**src/rtl/alu_cmd_sequencer.sv**
```systemverilog
// alu_cmd_sequencer
//   Self-test front end for the 4-bit ALU. The host loads a short program of
//   {exp, op, b, a} entries, then pulses start. Each entry is driven onto the
//   ALU command inputs and held there. After SETTLE cycles the ALU's registered
//   result is compared against exp. Pass/fail status, the failure count, the
//   index of the first failure and the last flags seen are held until the next
//   accepted start.
//
// Ports
//   clk_i, rst_i          clock, asynchronous active-high reset
//   prog_we_i/addr/data   program entry write (only while idle)
//   prog_len_i            entries to run, clamped to DEPTH, sampled at start
//   start_i               run request
//   alu_a/b/op_o          command to the ALU, held from issue through check
//   alu_result_i          ALU output {Z,N,V,C,result[3:0]}
//   busy_o, done_o        run in progress / one-cycle end-of-run pulse
//   pass_o, fail_count_o  result of the last completed run
//   first_fail_idx_o      index of the first failing entry (0 if none)
//   last_flags_o          alu_result_i[7:4] at the most recent check
//
// state  | meaning
// IDLE   | waiting for start, program writes accepted
// ISSUE  | command registered onto alu_*
// WAIT   | SETTLE-cycle down-count for ALU latency
// CHECK  | compare result, capture flags, step to next entry
// FINISH | end-of-run cycle, then back to IDLE
module alu_cmd_sequencer #(
    parameter int DEPTH  = 8,
    parameter int SETTLE = 2,
    localparam int AW = $clog2(DEPTH)
) (
    input  logic          clk_i,
    input  logic          rst_i,
    input  logic          prog_we_i,
    input  logic [AW-1:0] prog_addr_i,
    input  logic [15:0]   prog_data_i,
    input  logic [4:0]    prog_len_i,
    input  logic          start_i,
    output logic [3:0]    alu_a_o,
    output logic [3:0]    alu_b_o,
    output logic [3:0]    alu_op_o,
    input  logic [7:0]    alu_result_i,
    output logic          busy_o,
    output logic          done_o,
    output logic          pass_o,
    output logic [4:0]    fail_count_o,
    output logic [AW-1:0] first_fail_idx_o,
    output logic [3:0]    last_flags_o
);

    localparam int CW = (SETTLE > 2) ? $clog2(SETTLE) : 1;
    localparam logic [4:0] DEPTH_L = 5'(DEPTH);
    localparam logic [3:0] OP_REG_WRITE = 4'b1000;

    typedef enum logic [2:0] {S_IDLE, S_ISSUE, S_WAIT, S_CHECK, S_FINISH} state_t;

    state_t        state_q;
    logic [15:0]   mem_q [DEPTH];
    logic [4:0]    len_q;
    logic [AW-1:0] idx_q;
    logic [CW-1:0] wait_q;
    logic [3:0]    alu_a_q, alu_b_q, alu_op_q;
    logic          busy_q, done_q, pass_q;
    logic [4:0]    fail_cnt_q;
    logic [AW-1:0] first_fail_q;
    logic [3:0]    flags_q;

    logic [4:0]    len_d;
    logic [4:0]    fail_cnt_d;
    logic [AW-1:0] idx_d;
    logic          mismatch;
    logic          last_entry;

    always_comb begin
        len_d      = (prog_len_i > DEPTH_L) ? DEPTH_L : prog_len_i;
        idx_d      = idx_q + AW'(1);
        last_entry = (5'(idx_q) == (len_q - 5'd1));
        // REG_WRITE produces no meaningful result, so it never counts as a failure.
        mismatch   = (alu_op_q != OP_REG_WRITE) && (alu_result_i[3:0] != mem_q[idx_q][15:12]);
        fail_cnt_d = fail_cnt_q;
        if (mismatch && (fail_cnt_q != 5'd31)) begin
            fail_cnt_d = fail_cnt_q + 5'd1;
        end
    end

    // Program memory is deliberately left out of reset so a test program
    // survives an aborted run.
    always_ff @(posedge clk_i) begin
        if (prog_we_i && (state_q == S_IDLE)) begin
            mem_q[prog_addr_i] <= prog_data_i;
        end
    end

    always_ff @(posedge clk_i or posedge rst_i) begin
        if (rst_i) begin
            state_q      <= S_IDLE;
            len_q        <= '0;
            idx_q        <= '0;
            wait_q       <= '0;
            alu_a_q      <= '0;
            alu_b_q      <= '0;
            alu_op_q     <= '0;
            busy_q       <= 1'b0;
            done_q       <= 1'b0;
            pass_q       <= 1'b0;
            fail_cnt_q   <= '0;
            first_fail_q <= '0;
            flags_q      <= '0;
        end else begin
            case (state_q)
                S_IDLE: begin
                    done_q <= 1'b0;
                    if (start_i) begin
                        len_q        <= len_d;
                        idx_q        <= '0;
                        busy_q       <= 1'b1;
                        pass_q       <= 1'b0;
                        fail_cnt_q   <= '0;
                        first_fail_q <= '0;
                        flags_q      <= '0;
                        if (len_d != 5'd0) begin
                            alu_a_q  <= mem_q[0][3:0];
                            alu_b_q  <= mem_q[0][7:4];
                            alu_op_q <= mem_q[0][11:8];
                            state_q  <= S_ISSUE;
                        end else begin
                            state_q  <= S_FINISH;
                        end
                    end
                end
                S_ISSUE: begin
                    wait_q  <= CW'(SETTLE - 1);
                    state_q <= S_WAIT;
                end
                S_WAIT: begin
                    if (wait_q == '0) begin
                        state_q <= S_CHECK;
                    end else begin
                        wait_q <= wait_q - CW'(1);
                    end
                end
                S_CHECK: begin
                    flags_q    <= alu_result_i[7:4];
                    fail_cnt_q <= fail_cnt_d;
                    if (mismatch && (fail_cnt_q == 5'd0)) begin
                        first_fail_q <= idx_q;
                    end
                    if (last_entry) begin
                        // done is raised here so it is visible during FINISH.
                        busy_q  <= 1'b0;
                        done_q  <= 1'b1;
                        pass_q  <= (fail_cnt_d == 5'd0);
                        state_q <= S_FINISH;
                    end else begin
                        idx_q    <= idx_d;
                        alu_a_q  <= mem_q[idx_d][3:0];
                        alu_b_q  <= mem_q[idx_d][7:4];
                        alu_op_q <= mem_q[idx_d][11:8];
                        state_q  <= S_ISSUE;
                    end
                end
                S_FINISH: begin
                    state_q <= S_IDLE;
                    if (done_q) begin
                        done_q <= 1'b0;
                    end else begin
                        // Empty run arrived straight from IDLE: report a trivial pass now.
                        busy_q <= 1'b0;
                        done_q <= 1'b1;
                        pass_q <= 1'b1;
                    end
                end
                default: state_q <= S_IDLE;
            endcase
        end
    end

    assign alu_a_o          = alu_a_q;
    assign alu_b_o          = alu_b_q;
    assign alu_op_o         = alu_op_q;
    assign busy_o           = busy_q;
    assign done_o           = done_q;
    assign pass_o           = pass_q;
    assign fail_count_o     = fail_cnt_q;
    assign first_fail_idx_o = first_fail_q;
    assign last_flags_o     = flags_q;

endmodule

```
**config.mk**
```make
export PLATFORM = ihp-sg13g2
export DESIGN_NAME = alu_cmd_sequencer
export DESIGN_NICKNAME = d
export VERILOG_FILES = /design/src/rtl/alu_cmd_sequencer.sv
export SDC_FILE = /design/constraint.sdc
export NUM_CORES = 1
export LEC_CHECK = 0
export BUFFER_PORTS_ARGS = -buffer_cell sg13g2_buf_2
export CAP_MARGIN = 30
export CELL_PAD_IN_SITES_DETAIL_PLACEMENT = 0
export CELL_PAD_IN_SITES_GLOBAL_PLACEMENT = 2
export CORE_MARGIN = 18
export CORE_UTILIZATION = 40
export CTS_CLUSTER_SIZE = 6
export DETAILED_ROUTE_END_ITERATION = 8
export PLACE_DENSITY_LB_ADDON = 0.1
export SYNTH_ARGS = -nofsm -noshare
export SYNTH_HDL_FRONTEND = slang
export SYNTH_SLANG_ARGS = --single-unit
```
**constraint.sdc**
```tcl
create_clock -name clk_i -period 1.54 [get_ports clk_i]
set_input_delay 0.308 -clock clk_i [delete_from_list [all_inputs] [get_ports clk_i]]
set_output_delay 0.308 -clock clk_i [all_outputs]
set_load 0.02 [all_outputs]
```
### Word-level counts from Yosys, hierarchy flattened

Memories as Yosys holds them, arrays and structs flattened.
Cells that the tools add are included.

| word-level totals | value |
|---|---|
| memories kept | 1 |
| input port bits | 36 |
| output and inout bits | 27 |
| RAM bits | 128 |
| flip-flop bits (word level) | 39 |
| ROM bits | 0 |
| bits in latches | 0 |
| logic and storage cells | 96 |

| operators by class | value |
|---|---|
| bitwise logic cells | 0 |
| equal/unequal tests | 15 |
| mux-type cells | 43 |
| div/mod/pow operators | 0 |
| reduce and logical (&&, ||, !) cells | 19 |
| multipliers | 0 |
| $lt $le $gt $ge | 1 |
| add/sub/neg operators | 4 |
| shift operators | 0 |

Memories:

| name | words | bits a word | read ports | clocked after Yosys merged registers in | wr ports | line | text |
|---|---|---|---|---|---|---|---|
| mem_q | 8 | 16 | 3 | 0 | 1 | 58 | `logic [15:0] mem_q [DEPTH];` |

Operators with widths:

| operator | number |
|---|---|
| $mux W4 | 10 |
| $pmux W4 S2 | 4 |
| $mux W3 | 7 |
| $mux W5 | 3 |
| $ne A2 B2 Y1 const B | 6 |
| $pmux W3 S2 | 2 |
| $pmux W3 S4 | 1 |
| $mux W1 | 11 |
| $logic_not A5 Y1 | 2 |
| $pmux W5 S2 | 1 |
| $pmux W1 S3 | 3 |
| $reduce_and A2 Y1 | 4 |
| $reduce_and A4 Y1 | 2 |
| $eq A3 B2 Y1 const B | 2 |
| $reduce_and A3 Y1 | 2 |
| $add A5 B1 Y5 const B | 1 |
| $eq A3 B5 Y1 | 1 |
| $gt A5 B4 Y1 const B | 1 |
| $ne A5 B5 Y1 const B | 1 |
| $reduce_bool A5 Y1 | 1 |
| $sub A5 B1 Y5 const B | 1 |
| $logic_and A1 B1 Y1 | 4 |
| $ne A4 B4 Y1 | 1 |
| $ne A4 B4 Y1 const B | 1 |
| other kinds (9) | 10 |

### Longest topological paths before layout

Gate-level depths: netlist of the first run.
An unclocked memory read counts as a cell.

| logic depth | value |
|---|---|
| depth after elaboration | 8 |
| depth in mapped cells | 10 |
| depth with buffers taken out | 7 |

### Worst setup path after synthesis of the first run

OpenSTA, ideal clock, no wires.

| timing path | value |
|---|---|
| path type | reg-to-reg |
| start | reg idx_q[1] |
| end | reg first_fail_q[0] (netlist: first_fail_idx_o[0]) |
| slack | 0.063 ns |
| library setup time | 0.123 ns |
| data arrival time | 1.354 ns |
| buffers on the path | 2 |
| required time | 1.417 ns |
| cell stages (with the launch flop) | 10 |
| period minus slack after synthesis | 1.477 ns |
| cell sequence | dfrbpq_1 -> buf_16 -> buf_16 -> mux2_2 -> mux4_1 -> xnor2_1 -> a21o_1 -> nand4_1 -> nand2_1 -> mux2_2 |

| on the way | value |
|---|---|
| cells in the longest elaborated chain, start to end | 6 |

RTL lines:

| element | line | text |
|---|---|---|
| start: declaration | 60 | `logic [AW-1:0] idx_q;` |
| start signal: assignment | 155 | `idx_q <= idx_d;` |
| $mem_v2 Z8 W16 | -- |  |
| $ne A4 B4 Y1 | 79 | `mismatch = (alu_op_q != OP_REG_WRITE) && (alu_result_i[3:0] != mem_q[idx_q][15:12]);` |
| $logic_and A1 B1 Y1 | 79 |  |
| $logic_and A1 B1 Y1 | 145 | `if (mismatch && (fail_cnt_q == 5'd0)) begin` |
| $ne A2 B2 Y1 (no source line) | -- |  |
| $reduce_and A3 Y1 (no source line) | -- |  |
| end signal: assignment | 146 | `first_fail_q <= idx_q;` |
| end: declaration | 65 | `logic [AW-1:0] first_fail_q;` |

No other way between the ends.
A chain may end at the register's enable or synchronous reset.

### Final worst setup path of the first run

| timing path | value |
|---|---|
| start | reg idx_q[1] |
| end | reg first_fail_q[1] (netlist: first_fail_idx_o[1]) |

| on the way | value |
|---|---|
| cells in the longest elaborated chain, start to end | 6 |
| elaborated cells on any way between the ends | 8 |
| classes of those cells | eq/ne: 2; mux: 2; reduce/logical: 3; memory: 1 |

RTL lines:

| element | line |
|---|---|
| $mem_v2 Z8 W16 | -- |
| $ne A4 B4 Y1 | 79 |
| $logic_and A1 B1 Y1 | 79 |
| $logic_and A1 B1 Y1 | 145 |
| $ne A2 B2 Y1 (no source line) | -- |
| $reduce_and A3 Y1 (no source line) | -- |

Several ways; a longest one is shown, not always the timed one. The select of a mux whose other input is x is not followed.

==> results of run 1 <==
cell usage after synthesis, types with 3 or more instances:
cell,count,area [um2]
dfrbpq_1,166,8130
mux2_1,147,2670
o21ai_1,40,363
buf_1,29,210
inv_1,21,114
mux4_1,21,800
nand3_1,21,191
nor2_1,21,152
nand2_1,19,138
mux2_2,17,339
a21oi_1,15,136
and2_1,15,136
buf_4,13,189
buf_2,12,109
nor3_1,12,109
nor2b_1,10,90.7
a221oi_1,9,131
nand3b_1,5,63.5
a21o_1,4,50.8
buf_8,4,94.3
xnor2_1,4,58.1
nand2b_1,3,27.2
nand4_1,3,32.7
registers in the layout, summed over array words and instances (netlist names), 4 cells and up:
signal        flops
mem_q           128
fail_count_o      5
alu_a_o           4
alu_b_o           4
alu_op_o          4
last_flags_o      4
len_q             4
critical path, delay by kind of cell (launching register included):
kind	cells	cell delay (ns)
flip-flops	1	0.22
AND/OR/NAND/NOR	3	0.31
buffers and inverters	2	0.27
XOR/XNOR	1	0.10
multiplexers	3	0.57
routing by layer:
metal,vias up,track usage (%)
Metal2,2383,17.0
Metal5,-,0
Metal4,0,0.00848
Metal1,2825,-
Metal3,25,11.9
worst max path at each step:
stage | slack (ns) | end | cells past startpoint | startpoint
floorplan | 0.06 | first_fail_idx_o[0] | 9 | idx_q[1]
global placement | -0.09 | first_fail_idx_o[1] | 9 | idx_q[1]
detailed placement | -0.13 | first_fail_idx_o[1] | 9 | idx_q[1]
CTS | -0.05 | first_fail_idx_o[2] | 9 | idx_q[1]
global route | -0.14 | first_fail_idx_o[2] | 9 | idx_q[1]
finish | -0.06 | first_fail_idx_o[1] | 9 | idx_q[1]
cell families (layout without fill, tap and decap cells):
logic type	count (synthesis)	after routing	synth area share [%]
AND/OR/NAND/NOR	123	123	7.59
AO/OA/AOI/OAI	69	69	4.74
buffers and inverters	84	229	5.68
flip-flops	166	166	55.4
XOR/XNOR	6	6	0.593
other	1	128	0.0495
multiplexers	185	185	25.9
final cells by class:
type / count / area, um2
sequential: 166 / 8130
multi-input combinational: 383 / 5710
fill: 2027 / 18100
inverter: 24 / 140
clock inverter: 6 / 32.7
timing repair buffer: 150 / 1510
clock buffer: 49 / 1500
tie: 128 / 929
power breakdown:
part           internal, mW  total, mW  switching, mW
sequential             8.69       9.47          0.773
clock                  3.09       4.51           1.42
combinational          2.80       4.77           1.97
total                  14.6       18.7           4.16
cells in the final DEF (no fill, tap or decap), drive strengths merged, types with 4 or more instances in the layout:
cell	Yosys	layout
tiehi	1	128
a221oi	9	9
nor3	14	14
mux4	21	21
buf	60	199
a21o	4	4
a21oi	16	16
inv	24	30
nand2	20	20
nand3b	5	5
nor2b	11	11
and2	15	15
mux2	164	164
xnor2	4	4
o21ai	40	40
nor2	23	23
dfrbpq	166	166
nand3	21	21
timing repair:
| item | 4_1_cts | 5_1_grt |
|---|---|---|
| pin swaps | 2 | 10 |
| setup endpoints to repair | 21 | 34 |
| setup buffers | 1 | 1 |
| resized for setup | 5 | 4 |
==> flow_summary.json, run 1 <==
{
  "fin_crit_ns": 1.60,
  "start_kind": "flop",
  "rrSetupSlack_ns": -0.06,
  "pre_cts_ws_ns": -0.131,
  "final_nets": 938,
  "core_area_um2": 36100,
  "cts_made_buffers": 49,
  "ir_drop_v": 0.0114,
  "chipWidth_um": 228,
  "diodes": 0,
  "h-tree-depth": 5,
  "totalPowerFinal_mw": 18.7,
  "finClkSkew_ns": 0.00441,
  "drc": 0,
  "hold_viol": 0,
  "cts_buffer_depth": 3,
  "hpwl_um": 20500,
  "fin_area_um2": 18000,
  "yosysSeqAreaShare_pct": 55.4,
  "setup.worst_path.class": "flop to flop",
  "worstReg2RegStart": "idx_q[1]",
  "holdBufCountCts": 0,
  "final_core_util_pct": 49.7,
  "viasPerCell": 5.78,
  "dr.pass1.iters": 4,
  "gr-usage-all-layers_pct": 7.10,
  "max_cap_violations": 0,
  "hold_slack_ns": 0.119,
  "final-setup-viol-count": 7,
  "violations": "max-fanout violations, negative setup slack",
  "grt_pass1_vias": 5909,
  "tightest_slew_ns": 0.303,
  "wl_per_cell_um": 29.8,
  "placed_area_um2": 16300,
  "antenna_left": 0,
  "crit_top_cell": "mux2_2",
  "outcome": "finished, violations left",
  "yosysWarnings": 1,
  "hp-class": "input pin to flop",
  "wl_metal3_um": 12600,
  "worstPathArrival_ns": 1.85,
  "cp_data_required_time_ns": 1.79,
  "grt_pass1_wl_um": 41600,
  "cts.sinks": 166,
  "fp-row-count": 50,
  "numPortBuffers": 62,
  "max_freq_ghz": 0.624,
  "ys_seq_elements": 166,
  "slew_headroom_pct": 87.9,
  "slowest_delay_ns": 0.22,
  "syn_area_um2": 14700,
  "ys_types": 38,
  "cts_tree": "done",
  "avgSynthCellArea_um2": 23.1,
  "fin_crit_sh_pct": 104,
  "top_layer_used": "Metal4",
  "r2r_cells": 9,
  "slew_violations": 0,
  "pwr_density_cell_nw_per_um2": 1040,
  "crit_path_top_delay_cell": "dfrbpq_2",
  "vias": 5233,
  "drive_gt1_share_pct": 20.3,
  "grt_max_degree": 17,
  "antenna_found_initial": 0,
  "hold_start": "alu_result_i[6]",
  "drt_iter0_drc": 174,
  "drv_fanout": 1,
  "start_util_pct": 40.6,
  "overflow": 0,
  "syn_inst": 634,
  "p_leak_nw": 1260,
  "dieHeight_um": 228,
  "final_cells": 906,
  "cts_root_buf": "buf_8",
  "num_io_pins": 63,
  "wl_metal4_um": 142,
  "place_inst": 849,
  "min_to": "last_flags_o[2]",
  "areaGrowthSynthToFinish_pct": 22.4,
  "fin_ws_ns": -0.0629,
  "gp_congestion": 0.469,
  "rsz0062_at_grt": "true",
  "metal2_length_um": 14300,
  "rr_endpoint": "first_fail_idx_o[1]",
  "routed_wl_um": 27000,
  "clk_latency_ns": 0.37,
  "setup_tns_ns": -0.349,
  "endpoint_kind": "flop",
  "hold_depth": 3,
  "crit_chain": "buf_2, mux2_2, mux4_1, xor2_1, nand2b_1, nand4_1, buf_8, nand2_2, mux2_2",
  "tap_cells": 0,
  "clkTransAtPathRegs_ns": 0.03,
  "worstPathMaxFanout": 7,
  "synthFlopType": "dfrbpq_1",
  "dieArea_um2": 51800
}
Power figures use the tool's default switching activity.
==> inputs of run 2 (changes only) <==
--- a/config.mk
+++ b/config.mk
@@ -14,5 +14,5 @@
 export CTS_CLUSTER_SIZE = 6
 export DETAILED_ROUTE_END_ITERATION = 8
-export PLACE_DENSITY_LB_ADDON = 0.1
+export PLACE_DENSITY = 0.84
 export SYNTH_ARGS = -nofsm -noshare
 export SYNTH_HDL_FRONTEND = slang
==> constraint.sdc (replaced) <==
create_clock -name clk_i -period 1.54 [get_ports clk_i]
set_input_delay 0.231 -clock clk_i [delete_from_list [all_inputs] [get_ports clk_i]]
set_output_delay 0.231 -clock clk_i [all_outputs]
set_load 0.02 [all_outputs]
==> flow_summary.json, run 2 (same netlist as run 1, synthesis figures left out) <==
{
  "holdBufCountCts": 0,
  "final_cell_mix": "dfrbpq_1, mux2_1, tiehi",
  "hold_viol": 0,
  "max_cap_violations": 0,
  "gr-usage-all-layers_pct": 7.04,
  "clkTransAtPathRegs_ns": 0.03,
  "placed_area_um2": 16100,
  "fp-row-count": 50,
  "viasPerCell": 5.97,
  "cts_tree": "done",
  "areaGrowthSynthToFinish_pct": 21.1,
  "startpoint": "idx_q[1]",
  "p_leak_nw": 1270,
  "setup.worst_path.class": "flop to flop",
  "multi_input_area_um2": 5720,
  "drive_gt1_share_pct": 19.2,
  "cts.sinks": 166,
  "endpoint_kind": "flop",
  "cts_buffer_depth": 3,
  "dieArea_um2": 51800,
  "grt_max_degree": 17,
  "grt_pass1_wl_um": 41600,
  "pwr_density_cell_nw_per_um2": 1050,
  "fill_cells": 1974,
  "tightest_slew_ns": 0.336,
  "diodes": 0,
  "tap_cells": 0,
  "cts_made_buffers": 49,
  "totalPowerFinal_mw": 18.7,
  "gp_congestion": 0.466,
  "numPortBuffers": 62,
  "cts_root_buf": "buf_8",
  "final-setup-viol-count": 2,
  "hpwl_um": 19800,
  "num_io_pins": 63,
  "dr.pass1.iters": 6,
  "grt_pass1_vias": 5807,
  "antenna_found_initial": 0,
  "hp-class": "input pin to flop",
  "final_nets": 930,
  "worstPathArrival_ns": 1.77,
  "fin_crit_sh_pct": 101,
  "outcome": "finished, violations left",
  "start_kind": "flop",
  "clk_latency_ns": 0.37,
  "final_cells": 898,
  "fin_area_um2": 17800,
  "drc": 0,
  "fin_ws_ns": -0.0112,
  "place_inst": 841,
  "dieHeight_um": 228,
  "cp_data_required_time_ns": 1.76,
  "top_register": "mem_q",
  "worstPathMaxFanout": 8,
  "rsz0062_at_grt": "true",
  "hold_start": "alu_result_i[6]",
  "routed_wl_um": 26900,
  "hold_slack_ns": 0.0417,
  "antenna_left": 0,
  "vias": 5359,
  "drt_iter0_drc": 221,
  "max_freq_ghz": 0.645,
  "overflow": 0,
  "slew_headroom_pct": 86.6,
  "wl_per_cell_um": 30.0,
  "largest_reg_flops": 128,
  "core_area_um2": 36100,
  "slew_violations": 0,
  "start_util_pct": 40.6,
  "ir_drop_v": 0.0203,
  "fin_crit_ns": 1.55,
  "seqCellArea_um2": 8140,
  "worstReg2RegStart": "idx_q[1]",
  "h-tree-depth": 5,
  "finClkSkew_ns": 0.00531,
  "drv_fanout": 1,
  "chipWidth_um": 228,
  "violations": "max-fanout violations, negative setup slack",
  "final_common_cell": "dfrbpq_1"
}
## run 2: changes by cell type in the layout (fill, tap and decap cells not counted)
cell	before	now
and2_1	14	15
buf_4	10	5
buf_8	45	39
dfrbpq_1	165	164
nor4_1	2	1
buf_2	82	80
nor4_2	0	1
and2_2	1	0
buf_1	46	51
dfrbpq_2	1	2
## run 2: worst max-delay path: stages (launching register included)
cell and delay [ns]:
dfrbpq_2 0.22, buf_8 0.10, mux2_2 0.17, mux4_1 0.20
xnor2_1 0.08, a21o_1 0.11, nand4_1 0.17, buf_8 0.14
buf_8 0.08, a221oi_1 0.14
## run 2: metal layers
layer	up-vias	wire [um]	part of all wire, %	track usage (%)
Metal2	2479	14500	54	17.5
Metal5	-	0	0	0
Metal1	2805	-	-	-
Metal3	75	11900	44	11.3
Metal4	0	532	2.0	0
## run 2: layout make-up
cell class	instances	share of cell area, %
sequential	166	45.8
multi-input combinational	383	32.2
clock buffer	49	8.46
timing repair buffer	142	7.37
tie	128	5.23
inverter	24	0.786
clock inverter	6	0.184
## run 2: what timing repair did
item | 4_1_cts | 5_1_grt
endpoints found under the setup margin | 15 | 21
pin swaps | 1 | 1
setup buffers | 2 | 0
gates resized for setup | 6 | 8
endpoints found under the hold margin | 0 | 0
## run 2: worst paths after layout
kind                            cells after the start  slack [ns]              end
worst max register to register                      9       -0.01  fail_count_o[1]
worst max-delay path                                9       -0.01  fail_count_o[1]
min in group asynchronous                           2        0.25         idx_q[1]
worst min register to register                      2        0.29  last_flags_o[1]
worst min-delay path                                3        0.04  last_flags_o[2]
max in group asynchronous                           3        0.91      alu_op_o[1]
## run 2: per-stage QoR
step | worst slack [ns] | setup TNS, ns | util, %
2_1_floorplan | 0.0633 | 0 | -
3_3_place_gp | -0.106 | -0.644 | 44.7
3_5_place_dp | -0.116 | -0.893 | 44.7
4_1_cts | -0.0182 | -0.0363 | 49.2
5_1_grt | -0.0858 | -0.653 | 49.2
6_report | -0.0112 | -0.0201 | 49.2
## run 2: report_power, final
group	internal, mW	total [mW]	switching (mW)
clock network	3.09	4.51	1.42
logic	2.72	4.63	1.91
registers	8.70	9.52	0.818
==> inputs of run 3 (changes only) <==
- clock period: 1.54 -> 1.4 ns (I/O delays scaled with it)
==> flow_summary.json, run 3 (same netlist as run 1, synthesis figures left out) <==
{
  "outcome": "finished, violations left",
  "violations": "max-fanout violations, negative setup slack",
  "wl_metal4_um": 223,
  "gp_congestion": 0.479,
  "seqCellArea_um2": 8130,
  "final_cell_mix": "dfrbpq_1, mux2_1, tiehi",
  "grt_max_degree": 17,
  "hold_viol": 0,
  "cts_buffer_depth": 3,
  "r2r_cells": 9,
  "h-tree-depth": 5,
  "final_nets": 944,
  "crit_chain": "buf_8, mux2_2, mux4_1, xnor2_1, a21o_1, nand4_1, buf_8, nand2_2, mux2_2",
  "clkTransAtPathRegs_ns": 0.03,
  "tap_cells": 0,
  "grt_pass1_wl_um": 42600,
  "final_core_util_pct": 50.2,
  "diodes": 0,
  "rsz0062_at_grt": "true",
  "overflow": 0,
  "areaGrowthSynthToFinish_pct": 23.5,
  "viasPerCell": 5.91,
  "slowest_delay_ns": 0.21,
  "start_kind": "flop",
  "vias": 5389,
  "hp-class": "input pin to flop",
  "routed_wl_um": 27600,
  "p_leak_nw": 1250,
  "drt_iter0_drc": 188,
  "wl_metal3_um": 12500,
  "num_io_pins": 63,
  "gr-usage-all-layers_pct": 7.22,
  "cts_tree": "done",
  "pwr_density_cell_nw_per_um2": 1150,
  "startpoint": "idx_q[1]",
  "chipWidth_um": 228,
  "dr.pass1.iters": 4,
  "dieHeight_um": 228,
  "core_area_um2": 36100,
  "dieArea_um2": 51800,
  "setup.worst_path.class": "flop to flop",
  "crit_path_top_delay_cell": "dfrbpq_2",
  "wl_per_cell_um": 30.3,
  "worstReg2RegStart": "idx_q[1]",
  "setup_tns_ns": -0.844,
  "fin_ws_ns": -0.0930,
  "ir_drop_v": 0.0152,
  "top_layer_used": "Metal4",
  "cp_data_required_time_ns": 1.65,
  "cts.sinks": 166,
  "worstPathArrival_ns": 1.74,
  "max_cap_violations": 0,
  "fin_crit_sh_pct": 107,
  "slew_headroom_pct": 87.2,
  "antenna_found_initial": 0,
  "final-setup-viol-count": 20,
  "top_register": "mem_q",
  "drv_fanout": 1,
  "rr_endpoint": "first_fail_idx_o[1]",
  "finClkSkew_ns": 0.00799,
  "max_freq_ghz": 0.670,
  "rrSetupSlack_ns": -0.09,
  "final_common_cell": "dfrbpq_1",
  "place_inst": 850,
  "drive_gt1_share_pct": 20.8,
  "clk_latency_ns": 0.38,
  "numPortBuffers": 62,
  "multi_input_area_um2": 5740,
  "endpoint_kind": "flop",
  "totalPowerFinal_mw": 20.8,
  "fp-row-count": 50,
  "start_util_pct": 40.6,
  "final_cells": 912,
  "antenna_left": 0,
  "drc": 0,
  "grt_pass1_vias": 5924,
  "slew_violations": 0,
  "worstPathMaxFanout": 7,
  "hpwl_um": 20500,
  "crit_end": "first_fail_idx_o[1]",
  "cts_made_buffers": 49,
  "hold_slack_ns": 0.0275,
  "tightest_slew_ns": 0.320,
  "largest_reg_flops": 128,
  "fin_crit_ns": 1.49,
  "metal2_length_um": 14900,
  "cts_root_buf": "buf_8",
  "fill_cells": 1988
}
[run 3: changes by cell type in the layout (fill, tap and decap cells not counted), moves of 4 or more]
cell     before  now
buf_4         5   14
buf_8        39   46
nand2_2       3    7
buf_2        80   75
nand2_1      17   13
[run 3: power by group]
| part | total (mW) | switching [mW] | internal [mW] |
|---|---|---|---|
| clock network | 4.97 | 1.57 | 3.40 |
| logic | 5.34 | 2.21 | 3.14 |
| registers | 10.4 | 0.874 | 9.57 |
[run 3: worst min-delay path by stage]
stage | startpoint | endpoint | slack [ns] | cells past startpoint
global route | alu_result_i[6] | last_flags_o[2] | 0.006 | 3
detailed placement | last_flags_o[3] | last_flags_o[3] | 0.29 | 2
finish | alu_result_i[6] | last_flags_o[2] | 0.03 | 3
CTS | start_i | fail_count_o[2] | 0.0004 | 2
floorplan | len_q[3] | len_q[3] | 0.27 | 2
global placement | last_flags_o[1] | last_flags_o[1] | 0.28 | 2
[run 3: per-stage QoR]
stage / cell area, um2 / setup WS, ns
2_1_floorplan: 15600 / -0.0359
3_5_place_dp: 16400 / -0.0836
3_3_place_gp: 16400 / -0.0773
4_1_cts: 17900 / -0.0922
6_report: 18100 / -0.0930
5_1_grt: 18100 / -0.152
[run 3: timing repair]
| item | CTS | global route |
|---|---|---|
| setup buffers | 1 | 6 |
| hold buffers | 0 | 2 |
| gates resized for setup | 2 | 19 |
| hold endpoints to repair | 0 | 2 |
| endpoints found under the setup margin | 21 | 78 |
| pin swaps | 3 | 6 |
[run 3: final cells by class]
cell class | count | share of cell area, %
inverters | 24 | 0.771
multi-input cells | 383 | 31.7
flip-flops and latches | 166 | 44.9
clock buffers | 49 | 8.30
clock inverters | 6 | 0.180
repair buffers | 156 | 9.04
tie cells | 128 | 5.13
[run 3: routing by layer]
layer   GRT usage, %  vias up
Metal1             -     2819
Metal2          17.6     2514
Metal3          11.8       56
Metal4        0.0254        0
Metal5             0        -
[run 3: worst max-delay path, delay by kind of cell, from the launching register on]
| kind | cells | cell delay (ns) |
|---|---|---|
| flops | 1 | 0.21 |
| buf+inv | 2 | 0.22 |
| simple gates | 2 | 0.18 |
| compound gates | 1 | 0.11 |
| mux | 3 | 0.57 |
| xor+xnor | 1 | 0.08 |
